### src/rtl/bus_ctrl_pkg.sv
// Shared definitions for the shared-bus control sequencer.
//   - state_e     : sequencer state (IDLE, then T-states T0..T6)
//   - SRC_*       : bit positions in the one-hot bus source-select vector
//   - OPC_*       : opcode values and class boundaries
//   - opc_class_e : instruction class used to steer T3..T6
//   - ctrl_t      : complete per-cycle control vector from the decoder
package bus_ctrl_pkg;

    typedef enum logic [2:0] {
        S_IDLE = 3'd0,
        S_T0   = 3'd1,
        S_T1   = 3'd2,
        S_T2   = 3'd3,
        S_T3   = 3'd4,
        S_T4   = 3'd5,
        S_T5   = 3'd6,
        S_T6   = 3'd7
    } state_e;

    localparam int SRC_W      = 24;
    localparam int NUM_REGS   = 16;
    localparam int SRC_R0     = 0;
    localparam int SRC_HI     = 16;
    localparam int SRC_LO     = 17;
    localparam int SRC_ZHI    = 18;
    localparam int SRC_ZLOW   = 19;
    localparam int SRC_PC     = 20;
    localparam int SRC_MDR    = 21;
    localparam int SRC_INPORT = 22;
    localparam int SRC_C      = 23;

    localparam logic [4:0] OPC_ALU_FIRST = 5'h03;
    localparam logic [4:0] OPC_ALU_LAST  = 5'h0B;
    localparam logic [4:0] OPC_IMM_FIRST = 5'h0C;
    localparam logic [4:0] OPC_IMM_LAST  = 5'h0E;
    localparam logic [4:0] OPC_MUL       = 5'h0F;
    localparam logic [4:0] OPC_DIV       = 5'h10;

    typedef enum logic [1:0] {
        CLS_ILLEGAL = 2'd0,
        CLS_ALU     = 2'd1,
        CLS_IMM     = 2'd2,
        CLS_MULDIV  = 2'd3
    } opc_class_e;

    function automatic opc_class_e classify(input logic [4:0] opc);
        opc_class_e cls;
        cls = CLS_ILLEGAL;
        if (opc >= OPC_ALU_FIRST && opc <= OPC_ALU_LAST)
            cls = CLS_ALU;
        else if (opc >= OPC_IMM_FIRST && opc <= OPC_IMM_LAST)
            cls = CLS_IMM;
        else if (opc == OPC_MUL || opc == OPC_DIV)
            cls = CLS_MULDIV;
        return cls;
    endfunction

    typedef struct packed {
        logic [SRC_W-1:0]    src_out;
        logic [NUM_REGS-1:0] reg_in;
        logic                pc_in;
        logic                ir_in;
        logic                mar_in;
        logic                mdr_in;
        logic                y_in;
        logic                z_in;
        logic                hi_in;
        logic                lo_in;
        logic                inc_pc;
        logic                mem_read;
        logic [4:0]          alu_op;
        logic                busy;
        logic                done;
        logic                err;
    } ctrl_t;

endpackage

### src/rtl/bus_seq_decode.sv
// Combinational decoder: sequencer state + instruction class -> control vector.
// Ports:
//   state        current sequencer state
//   cls          instruction class (live from IR in T3, latched afterwards)
//   ra, rb, rc   register fields (rb live from IR in T3; ra/rc latched)
//   opc          latched opcode, presented to the ALU in T4
//   mem_ready    memory read data valid
//   wait_expired T1 wait counter is on its last allowed stall cycle
//   ctrl         full control vector for this cycle
// Each state sets at most one src_out bit and at most one reg_in bit, so the
// bus never has two drivers.
module bus_seq_decode
    import bus_ctrl_pkg::*;
(
    input  state_e     state,
    input  opc_class_e cls,
    input  logic [3:0] ra,
    input  logic [3:0] rb,
    input  logic [3:0] rc,
    input  logic [4:0] opc,
    input  logic       mem_ready,
    input  logic       wait_expired,
    output ctrl_t      ctrl
);

    always_comb begin
        ctrl = '0;
        unique case (state)
            S_IDLE: ;
            S_T0: begin
                ctrl.busy            = 1'b1;
                ctrl.src_out[SRC_PC] = 1'b1;
                ctrl.mar_in          = 1'b1;
                ctrl.inc_pc          = 1'b1;
                ctrl.z_in            = 1'b1;
            end
            S_T1: begin
                ctrl.busy              = 1'b1;
                ctrl.src_out[SRC_ZLOW] = 1'b1;
                ctrl.pc_in             = 1'b1;
                ctrl.mem_read          = 1'b1;
                ctrl.mdr_in            = mem_ready;
                ctrl.err               = !mem_ready && wait_expired;
            end
            S_T2: begin
                ctrl.busy             = 1'b1;
                ctrl.src_out[SRC_MDR] = 1'b1;
                ctrl.ir_in            = 1'b1;
            end
            S_T3: begin
                ctrl.busy = 1'b1;
                // Illegal opcode: report and leave the bus undriven.
                if (cls == CLS_ILLEGAL) begin
                    ctrl.err = 1'b1;
                end else begin
                    ctrl.src_out[{1'b0, rb}] = 1'b1;
                    ctrl.y_in                = 1'b1;
                end
            end
            S_T4: begin
                ctrl.busy   = 1'b1;
                ctrl.alu_op = opc;
                ctrl.z_in   = 1'b1;
                if (cls == CLS_IMM)
                    ctrl.src_out[SRC_C] = 1'b1;
                else
                    ctrl.src_out[{1'b0, rc}] = 1'b1;
            end
            S_T5: begin
                ctrl.busy              = 1'b1;
                ctrl.src_out[SRC_ZLOW] = 1'b1;
                if (cls == CLS_MULDIV) begin
                    ctrl.lo_in = 1'b1;
                end else begin
                    ctrl.reg_in[ra] = 1'b1;
                    ctrl.done       = 1'b1;
                end
            end
            S_T6: begin
                ctrl.busy             = 1'b1;
                ctrl.src_out[SRC_ZHI] = 1'b1;
                ctrl.hi_in            = 1'b1;
                ctrl.done             = 1'b1;
            end
            default: ;
        endcase
    end

endmodule

### src/rtl/bus_seq_ctrl.sv
// Control sequencer for the shared 32-bit CPU bus: fetch (T0..T2) followed by
// execute (T3..T6) for reg-reg ALU, immediate ALU, MUL and DIV instructions.
// Ports:
//   clk, clear_n          clock, asynchronous active-low reset
//   start                 begin an instruction (only looked at in IDLE)
//   ir                    IR contents, valid from T3 onward
//   mem_ready             memory read data valid
//   src_out[23:0]         one-hot bus source select
//   reg_in[15:0]          one-hot general register load
//   pc_in .. lo_in        register load enables
//   inc_pc, mem_read      ALU increment and memory read request
//   alu_op[4:0]           opcode to ALU in T4, 0 otherwise
//   busy, done, err       status; done/err are single-cycle pulses
//   dbg_state             current sequencer state, for observation
// Handshake: mem_read is held for the whole of T1; the cycle in which
// mem_ready is seen high loads MDR and advances to T2. After MEM_WAIT_MAX
// stalled T1 cycles the instruction is abandoned with an err pulse.
module bus_seq_ctrl
    import bus_ctrl_pkg::*;
#(
    parameter int MEM_WAIT_MAX = 15,
    parameter int OPC_W        = 5
) (
    input  logic        clk,
    input  logic        clear_n,
    input  logic        start,
    input  logic [31:0] ir,
    input  logic        mem_ready,
    output logic [23:0] src_out,
    output logic [15:0] reg_in,
    output logic        pc_in,
    output logic        ir_in,
    output logic        mar_in,
    output logic        mdr_in,
    output logic        y_in,
    output logic        z_in,
    output logic        hi_in,
    output logic        lo_in,
    output logic        inc_pc,
    output logic        mem_read,
    output logic [4:0]  alu_op,
    output logic        busy,
    output logic        done,
    output logic        err,
    output state_e      dbg_state
);

    localparam int CNT_W = $clog2(MEM_WAIT_MAX + 1);

    state_e           state, state_nxt;
    logic [CNT_W-1:0] wait_cnt;
    logic             wait_expired;
    logic [OPC_W-1:0] opc_q;
    logic [3:0]       ra_q, rc_q;
    opc_class_e       cls_q;
    opc_class_e       ir_cls;
    opc_class_e       cur_cls;
    ctrl_t            ctrl;
    logic             unused_ir;

    assign ir_cls       = classify(ir[31 -: OPC_W]);
    // T3 decodes straight from IR (fields are latched at the end of T3).
    assign cur_cls      = (state == S_T3) ? ir_cls : cls_q;
    assign wait_expired = (wait_cnt == CNT_W'(MEM_WAIT_MAX - 1));
    assign unused_ir    = ^ir[14:0];

    always_ff @(posedge clk or negedge clear_n) begin
        if (!clear_n)
            state <= S_IDLE;
        else
            state <= state_nxt;
    end

    always_comb begin
        state_nxt = state;
        unique case (state)
            S_IDLE: if (start) state_nxt = S_T0;
            S_T0:   state_nxt = S_T1;
            S_T1: begin
                if (mem_ready)
                    state_nxt = S_T2;
                else if (wait_expired)
                    state_nxt = S_IDLE;
            end
            S_T2:   state_nxt = S_T3;
            S_T3:   state_nxt = (ir_cls == CLS_ILLEGAL) ? S_IDLE : S_T4;
            S_T4:   state_nxt = S_T5;
            S_T5:   state_nxt = (cls_q == CLS_MULDIV) ? S_T6 : S_IDLE;
            S_T6:   state_nxt = S_IDLE;
            default: state_nxt = S_IDLE;
        endcase
    end

    // Counts stalled T1 cycles; cleared on any exit from the stall.
    always_ff @(posedge clk or negedge clear_n) begin
        if (!clear_n)
            wait_cnt <= '0;
        else if (state == S_T1 && !mem_ready && !wait_expired)
            wait_cnt <= wait_cnt + 1'b1;
        else
            wait_cnt <= '0;
    end

    always_ff @(posedge clk or negedge clear_n) begin
        if (!clear_n) begin
            opc_q <= '0;
            ra_q  <= '0;
            rc_q  <= '0;
            cls_q <= CLS_ILLEGAL;
        end else if (state == S_T3) begin
            opc_q <= ir[31 -: OPC_W];
            ra_q  <= ir[26:23];
            rc_q  <= ir[18:15];
            cls_q <= ir_cls;
        end
    end

    bus_seq_decode u_decode (
        .state        (state),
        .cls          (cur_cls),
        .ra           (ra_q),
        .rb           (ir[22:19]),
        .rc           (rc_q),
        .opc          (opc_q),
        .mem_ready    (mem_ready),
        .wait_expired (wait_expired),
        .ctrl         (ctrl)
    );

    assign src_out   = ctrl.src_out;
    assign reg_in    = ctrl.reg_in;
    assign pc_in     = ctrl.pc_in;
    assign ir_in     = ctrl.ir_in;
    assign mar_in    = ctrl.mar_in;
    assign mdr_in    = ctrl.mdr_in;
    assign y_in      = ctrl.y_in;
    assign z_in      = ctrl.z_in;
    assign hi_in     = ctrl.hi_in;
    assign lo_in     = ctrl.lo_in;
    assign inc_pc    = ctrl.inc_pc;
    assign mem_read  = ctrl.mem_read;
    assign alu_op    = ctrl.alu_op;
    assign busy      = ctrl.busy;
    assign done      = ctrl.done;
    assign err       = ctrl.err;
    assign dbg_state = state;

endmodule
### config.mk
export PLATFORM = asap7
export DESIGN_NAME = bus_seq_ctrl
export DESIGN_NICKNAME = d
export VERILOG_FILES = /design/src/rtl/bus_ctrl_pkg.sv /design/src/rtl/bus_seq_decode.sv /design/src/rtl/bus_seq_ctrl.sv
export SDC_FILE = /design/constraint.sdc
export NUM_CORES = 1
export LEC_CHECK = 0
export ABC_AREA = 1
export BUFFER_PORTS_ARGS = -buffer_cell BUFx4_ASAP7_75t_R
export CORE_MARGIN = 1
export CORE_UTILIZATION = 51
export CORNER = WC
export CTS_BUF_LIST = BUFx16f_ASAP7_75t_R
export DETAILED_ROUTE_END_ITERATION = 8
export GPL_ROUTABILITY_DRIVEN = 0
export PLACE_DENSITY = 0.79
export SYNTH_ARGS = -nofsm -noshare
export SYNTH_HDL_FRONTEND = slang
export SYNTH_HIERARCHICAL = 1
export SYNTH_MINIMUM_KEEP_SIZE = 0
export SYNTH_SLANG_ARGS = --single-unit
### constraint.sdc
# times in ps, capacitances in fF
create_clock -name clk -period 764 [get_ports clk]
set_input_delay 114.6 -clock clk [delete_from_list [all_inputs] [get_ports clk]]
set_output_delay 114.6 -clock clk [all_outputs]
set_load 10 [all_outputs]
==> results of run 1 <==
[worst max-delay path, stage by stage, from the launching register on]
cell         delay [ps]
DFFASRHQNx1         130
NAND3x2              65
INVx3                47
NOR2x1               21
AO21x1               54
NOR2x1               46
NOR2x2               74
NAND2x1              39
NAND2x2              26
BUFx4                54
[through the flow]
step | power (mW) | cells | instance area, sq um | hold WS (ps) | utilization, %
after floorplan | 0.190 | 319 | 36.6 | 86.4 | -
after global placement | 0.204 | 441 | 44.1 | 102 | 65.5
after detailed placement | 0.206 | 441 | 44.1 | 103 | 65.5
after CTS | 0.237 | 444 | 45.1 | 79.5 | 66.9
after global routing | 0.246 | 449 | 45.5 | 79.1 | 67.6
final | 0.236 | 449 | 45.5 | 78.5 | 67.6
[cells by family after synthesis]
kind of cell    after synthesis  share of synthesized area (%)
flops                        22                           23.4
buf+inv                      66                           13.3
simple gates                177                           54.0
xor+xnor                      3                           1.35
other cells                   2                          0.246
compound gates               26                           7.65
[path summary, 6_finish.rpt]
check / endpoint / slack, ps / depth (start not counted)
worst max-delay path: src_out[5] / 32 / 9
worst min-delay path: ra_q[1] / 79 / 1
worst max register to register: dbg_state[1] / 391 / 5
worst min register to register: opc_q[2] / 105 / 2
max in group asynchronous: opc_q[2] / 663 / 1
min in group clk: opc_q[2] / 105 / 2
[layer usage]
| layer | GRT usage (%) | share of wire, % | wire length, um |
|---|---|---|---|
| M2 | 16.1 | 36 | 238 |
| M3 | 15.2 | 48 | 316 |
| M4 | 3.09 | 9.8 | 64 |
| M5 | 2.59 | 5.1 | 33 |
| M6 | 0 | 0 | 0 |
| M7 | 0 | 0 | 0 |
[layout by cell type (no fill, tap or decap), types with 2 or more instances in the layout]
| master | count |
|---|---|
| AND4x1 | 2 |
| BUFx2 | 6 |
| AND3x1 | 10 |
| INVx2 | 2 |
| XOR2x2 | 2 |
| AND2x2 | 14 |
| NAND2x1 | 59 |
| AO21x1 | 15 |
| NAND2x2 | 11 |
| NOR2x2 | 3 |
| NOR2x1 | 41 |
| TIEHIx1 | 22 |
| AOI211x1 | 2 |
| OAI21x1 | 2 |
| AOI21x1 | 4 |
| BUFx4 | 78 |
| TIELOx1 | 3 |
| INVx1 | 41 |
| NOR3x1 | 20 |
| BUFx16f | 3 |
| DFFASRHQNx1 | 22 |
| NAND3x2 | 2 |
| NAND3x1 | 11 |
| INVx3 | 2 |
[report_power, final]
part / total [mW] / switching (mW) / internal (mW)
Combinational: 0.162 / 0.112 / 0.0497
Clock: 0.0302 / 0.00894 / 0.0212
Sequential: 0.0442 / 0.00596 / 0.0382
[registers in the layout, indices dropped and copies added (netlist names)]
| register | count |
|---|---|
| wait_cnt | 4 |
| ra_q | 4 |
| opc_q | 5 |
| dbg_state | 3 |
| cls_q | 2 |
| rc_q | 4 |
[layout make-up]
class                      count  area [sq um]
multi-input combinational    206          22.5
fill                         396          21.8
timing repair buffer          86          8.63
sequential                    22          8.34
inverter                      47          2.29
tap                           60          1.75
tie                           25          1.09
clock buffer                   3         0.962
==> flow_summary.toml, run 1 <==
[yosys]
synth_warnings = 33
synth_ff_type = "DFFASRHQNx1"
syn_area_per_cell_sq_um = 0.120
synth_seq_area_share_pct = 23.4
yosysUniqueCellTypes = 36
ys_async_sr_fraction_pct = 100
synth_largest_area_cell = "DFFASRHQNx1"
syn-cell-area_sq_um = 35.6
ys_ff_latch = 22
netlist.area_leader.share_pct = 23.4
synth_area_leaders = "DFFASRHQNx1, NAND2x1, NOR2x1"
postSynthCellCount = 296
synthTopCellsByCount = "NAND2x1, INVx1, NOR2x1"
yosysMostFrequentCell = "NAND2x1"

[floorplanning]
ioPinCount = 97
die_area_sq_um = 107
start_util_pct = 52.9
dieHeight_um = 10.4
core_area_sq_um = 67.4
rows = 30
die_w_um = 10.4

[sta]
hold_viol_final = 0
max-slew-margin-rel_pct = 48.0
clock_skew_ps = 1.96
tightest_slew_ps = 166
fin_crit_ps = 732
fmax_ghz = 1.37
finalSetupViolCount = 0
drv_slew = 0
rsz0062_at_grt = "false"
layout_setup_ws_ps = 31.9
fin_tns_setup_ps = 0
period_share_pct = 95.8

[detailed_routing]
drtIter0Drc = 18
wl_per_cell_um = 1.45
ant_nets = 0
vias_per_cell = 5.63
wirelength_um = 653
via_count = 2530
drc = 0
first_pass_iters = 3

[global_routing]
grt_max_degree = 23
grt_pass1_wl_um = 1090
grt_use_total_pct = 7.58
grt_pass1_vias = 2498
grt-ovfl-total = 0

[job]
drv_cap = 0

[clocking]
cts_hold_buf = 0
postCtsSetupRepairBufs = 0
clkTransAtPathRegs_ps = 14
postCtsResizedCells = 0
clk_path_buf_depth = 2
cts_tree = "built"
cts_buffers = 3
h-tree-depth = 1
clkSinkCount = 22
clockRootBuffer = "BUFx16f"
worstSkewPairLatency_ps = 50

[worst_setup_path]
critPathLaunchType = "register"
endpoint_kind = "output pin"
cp_data_arrival_time_ps = 617
timing.rr.start = "dbg_state[0]"
crit_type = "reg -> out"
cp.required_ps = 649
startpoint = "dbg_state[0]"
critical_path.max_fanout = 17

[placed_design]
place_ws_ps = 73.6
port-buffer-count = 78
dp_hpwl_um = 555

[cells_and_area]
drive_gt1_share_pct = 33.9
insertedDiodeCount = 0
area_growth_pct = 27.8
nets = 427

[status]
status = "completed"

[worst_hold_path]
min_path_type = "in -> async"

[pwr]
power_density_nw_per_um2 = 5190
vdd_drop_max_mv = 1.41
leakage_nw = 598
Note: power is estimated with default switching activity, not from simulation.
==> run 2: changes to the inputs <==
==> constraint.sdc (replaced) <==
# times in ps, capacitances in fF
create_clock -name clk -period 764 [get_ports clk]
set_input_delay 152.8 -clock clk [delete_from_list [all_inputs] [get_ports clk]]
set_output_delay 152.8 -clock clk [all_outputs]
set_load 10 [all_outputs]
==> run 2 against run 1 <==
First-iteration DRC count rose by 44%. Design area down 0.35%. Non-clock buffer count down 3. Sequential share of layout area rose by 0.065 points. Global-route usage is 0.15 points higher. Clock skew fell by 0.074 ps. Register-to-register slack better by 2 ps. Critical path depth is 1 higher. Count of clock-buffer cells in the layout unchanged. Utilization fell by 0.24 points. Highest routed layer unchanged.
==> flow_summary.toml, run 2 (synthesized netlist as in run 1, its figures left out) <==
[job]
drv_cap = 0

[detailed_routing]
wirelength_um = 652
ant_nets = 0
first_pass_iters = 3
m2Wirelength_um = 247
wl_m3_um = 310
vias_per_cell = 5.76
wl_per_cell_um = 1.46
drtIter0Drc = 26
via_count = 2568
drc = 0
wl_m4_um = 63

[cells_and_area]
nets = 424
fillers = 384
drive_gt1_share_pct = 33.4
multi_input_area_sq_um = 22.5
insertedDiodeCount = 0
max_flop_register = "opc_q"
regArea_sq_um = 8.34
final_common_cell = "BUFx4"
area_growth_pct = 27.3
final_cell_mix = "BUFx4, NAND2x1, INVx1, NOR2x1"
largest_register_ffs = 5
final_util_pct = 67.3

[sta]
max-slew-margin-rel_pct = 49.4
period_share_pct = 95.7
tightest_slew_ps = 162
hold_viol_final = 0
rsz0062_at_grt = "false"
fin_tns_setup_ps = 0
fmax_ghz = 1.37
clock_skew_ps = 1.88
hold-worst-slack_ps = 103
fin_crit_ps = 731
finalSetupViolCount = 0
drv_slew = 0

[worst_hold_path]
min_path_type = "reg -> reg"

[global_routing]
grt-ovfl-total = 0
grt_pass1_wl_um = 1110
grt_use_total_pct = 7.73
grt_pass1_vias = 2503
grt_max_degree = 23

[clocking]
worstSkewPairLatency_ps = 50
cts_buffers = 3
cts_tree = "built"
h-tree-depth = 1
clkSinkCount = 22
cts_hold_buf = 0
clkTransAtPathRegs_ps = 15
clk_path_buf_depth = 2
clockRootBuffer = "BUFx16f"
postCtsResizedCells = 0
postCtsSetupRepairBufs = 0

[worst_setup_path]
critPathLaunchType = "input pin"
critical_path.max_fanout = 16
cp.required_ps = 611
crit_type = "in -> out"
ff2ff_setup_slack_ps = 393
cp_data_arrival_time_ps = 578
endpoint_kind = "output pin"

[pwr]
p_sw_mw = 0.127
intPower_mw = 0.109
leakage_nw = 598
p_sw_share_pct = 53.8
vdd_drop_max_mv = 1.67
p_comb_share_pct = 68.3
seq_power_share_pct = 18.7
power_density_nw_per_um2 = 5210
clock_power_share_pct = 13.0
power_mw = 0.237

[placed_design]
port-buffer-count = 78
dp_hpwl_um = 549

[floorplanning]
rows = 30
core_area_sq_um = 67.4
dieHeight_um = 10.4
die_area_sq_um = 107
start_util_pct = 52.9
die_w_um = 10.4
ioPinCount = 97

[status]
status = "completed"
-- run 2: cell types whose count changed in the layout (fill, tap and decap cells not counted), sizes merged --
cell,before,now
BUF,89,86
-- run 2: stage by stage --
stage / cells / worst slack [ps] / instance area [sq um]
6_report: 446 / 32.8 / 45.4
5_1_grt: 446 / 12.0 / 45.4
4_1_cts: 445 / 8.84 / 45.2
3_5_place_dp: 442 / 11.7 / 44.3
3_3_place_gp: 442 / 13.7 / 44.3
2_1_floorplan: 319 / 37.6 / 36.6
-- run 2: cell type report --
| class | instances | area share, % |
|---|---|---|
| tie cells | 25 | 2.41 |
| well taps | 60 | 3.86 |
| multi-input cells | 206 | 49.5 |
| inverters | 47 | 5.05 |
| repair buffers | 83 | 18.7 |
| clock buffers | 3 | 2.12 |
| flip-flops and latches | 22 | 18.4 |
-- run 2: worst paths after layout --
check | from | endpoint | cells after the start
max | ir[30] | reg_in[14] | 10
min | opc_q[2] | opc_q[2] | 2
max reg2reg | dbg_state[0] | dbg_state[1] | 5
min reg2reg | opc_q[2] | opc_q[2] | 2
max in group asynchronous | clear_n | ra_q[3] | 1
min in group asynchronous | clear_n | ra_q[1] | 1
-- run 2: power by group through the flow --
stage | Clock, mW | Combinational [mW] | Sequential [mW]
detailed placement | 0 | 0.162 | 0.0447
CTS | 0.0306 | 0.162 | 0.0443
global placement | 0 | 0.160 | 0.0444
finish | 0.0307 | 0.162 | 0.0442
floorplan | 0 | 0.147 | 0.0435
global route | 0.0315 | 0.169 | 0.0449
-- run 2: worst max-delay path, cell delays in order --
cell,delay (ps)
BUFx4,38
NAND2x1,45
AOI21x1,29
OAI21x1,29
AO21x1,61
NAND2x1,37
NAND3x2,36
BUFx6f,51
NOR3x1,28
BUFx4,63
-- run 2: metal layers --
metal / part of all wire [%] / track usage (%)
M2: 38 / 17.6
M3: 48 / 14.9
M4: 9.7 / 3.01
M5: 4.6 / 2.24
M6: 0 / 0
M7: 0 / 0
==> run 3: changes to the inputs <==
RECOVER_POWER = 25   (was not set)
==> run 3 against run 2 <==
Worst setup slack unchanged. Register-to-register slack about the same. Critical path depth unchanged. First-iteration DRC count unchanged. Hold slack unchanged. Largest power group unchanged. Non-clock buffer count unchanged. Sequential share of layout area about the same. Via count unchanged. Count of clock-buffer cells in the layout unchanged. Critical endpoint unchanged.
==> flow_summary.toml, run 3 (synthesized netlist as in run 1, its figures left out) <==
[global_routing]
grt-ovfl-total = 0
grt_pass1_vias = 2503
grt_pass1_wl_um = 1110
grt_use_total_pct = 7.73
grt_max_degree = 23

[floorplanning]
die_area_sq_um = 107
rows = 30
ioPinCount = 97
start_util_pct = 52.9
core_area_sq_um = 67.4
dieHeight_um = 10.4
die_w_um = 10.4

[job]
drv_cap = 0

[detailed_routing]
drc = 0
drtIter0Drc = 26
wl_per_cell_um = 1.46
ant_nets = 0
wirelength_um = 652
first_pass_iters = 3
vias_per_cell = 5.76
via_count = 2568

[clocking]
clockRootBuffer = "BUFx16f"
worstSkewPairLatency_ps = 50
cts_buffers = 3
cts_tree = "built"
clk_path_buf_depth = 2
clkTransAtPathRegs_ps = 15
postCtsResizedCells = 0
h-tree-depth = 1
cts_hold_buf = 0
clkSinkCount = 22
postCtsSetupRepairBufs = 0

[worst_setup_path]
crit_type = "in -> out"
critPathMaxStageDelay_ps = 63
endpoint_kind = "output pin"
crit_buf_inv = 3
path_cells = "BUFx4 > NAND2x1 > AOI21x1 > OAI21x1 > AO21x1 > NAND2x1 > NAND3x2 > BUFx6f > NOR3x1 > BUFx4"
cp_data_arrival_time_ps = 578
critPathTopFamily = "buffers and inverters"
critPathLaunchType = "input pin"
critical_path.max_fanout = 16
critPathSlowestCell = "BUFx4"
cp.required_ps = 611

[sta]
fmax_ghz = 1.37
period_share_pct = 95.7
fin_tns_setup_ps = 0
rsz0062_at_grt = "false"
drv_slew = 0
clock_skew_ps = 1.88
fin_crit_ps = 731
max-slew-margin-rel_pct = 49.4
finalSetupViolCount = 0
hold_viol_final = 0
layout_setup_ws_ps = 32.8
tightest_slew_ps = 162

[cells_and_area]
drive_gt1_share_pct = 33.4
largest_register_ffs = 5
max_flop_register = "opc_q"
fin_area_sq_um = 45.3
final_common_cell = "BUFx4"
area_growth_pct = 27.3
nets = 424
final_cell_mix = "BUFx4, NAND2x1, INVx1, NOR2x1"
final_cells = 446
insertedDiodeCount = 0

[pwr]
leakage_nw = 597
power_density_nw_per_um2 = 5220
power_mw = 0.236
vdd_drop_max_mv = 1.67

[placed_design]
dp_hpwl_um = 549
placedCellCount = 442
placed_area_sq_um = 44.3
place_ws_ps = 11.7
port-buffer-count = 78

[status]
status = "completed"

[worst_hold_path]
min_path_type = "reg -> reg"
-- run 3: cell types whose count changed in the layout (fill, tap and decap cells not counted) --
cell	previous run	this run
BUFx2	3	4
BUFx4	78	77
-- run 3: metal layers --
metal  GRT usage [%]  vias to the layer above  routed length, um
M6                 0                        0                  0
M2              17.6                     1333                247
M7                 0                        -                  0
M4              3.01                       39                 63
M1                 -                     1055                  -
M5              2.24                        0                 30
M3              14.9                      141                310
-- run 3: worst min-delay path, delay by kind of cell, from the launching register on --
| family | cells | cell delay [ps] |
|---|---|---|
| DFF | 1 | 75 |
| AOI/OAI and AO/OA | 1 | 32 |
| buffers and inverters | 1 | 16 |
-- run 3: through the flow --
stage	hold WS, ps	utilization [%]
2_1_floorplan	99.5	-
3_3_place_gp	102	65.7
3_5_place_dp	103	65.7
4_1_cts	104	67.1
5_1_grt	109	67.3
6_report	103	67.3
-- run 3: report_power, final --
part | internal, mW | switching (mW) | leakage (nW)
clock network | 0.0212 | 0.00945 | 21.2
logic | 0.0493 | 0.112 | 528
registers | 0.0382 | 0.00600 | 47.3
total | 0.109 | 0.127 | 597
-- run 3: path summary, 6_finish.rpt --
| path | slack [ps] | from | endpoint | cells past startpoint |
|---|---|---|---|---|
| min | 103 | opc_q[2] | opc_q[2] | 2 |
| max reg2reg | 393 | dbg_state[0] | dbg_state[1] | 5 |
| max in group asynchronous | 606 | clear_n | ra_q[3] | 1 |
| min reg2reg | 103 | opc_q[2] | opc_q[2] | 2 |
| max | 33 | ir[30] | reg_in[14] | 10 |
| min in group asynchronous | 126 | clear_n | ra_q[1] | 1 |
-- run 3: cell type report --
type | count | area, sq um
Fill cell | 385 | 22.0
Sequential cell | 22 | 8.34
Inverter | 47 | 2.29
Clock buffer | 3 | 0.962
Timing Repair Buffer | 83 | 8.44
Multi-Input combinational cell | 206 | 22.5
Tie cell | 25 | 1.09
Tap cell | 60 | 1.75
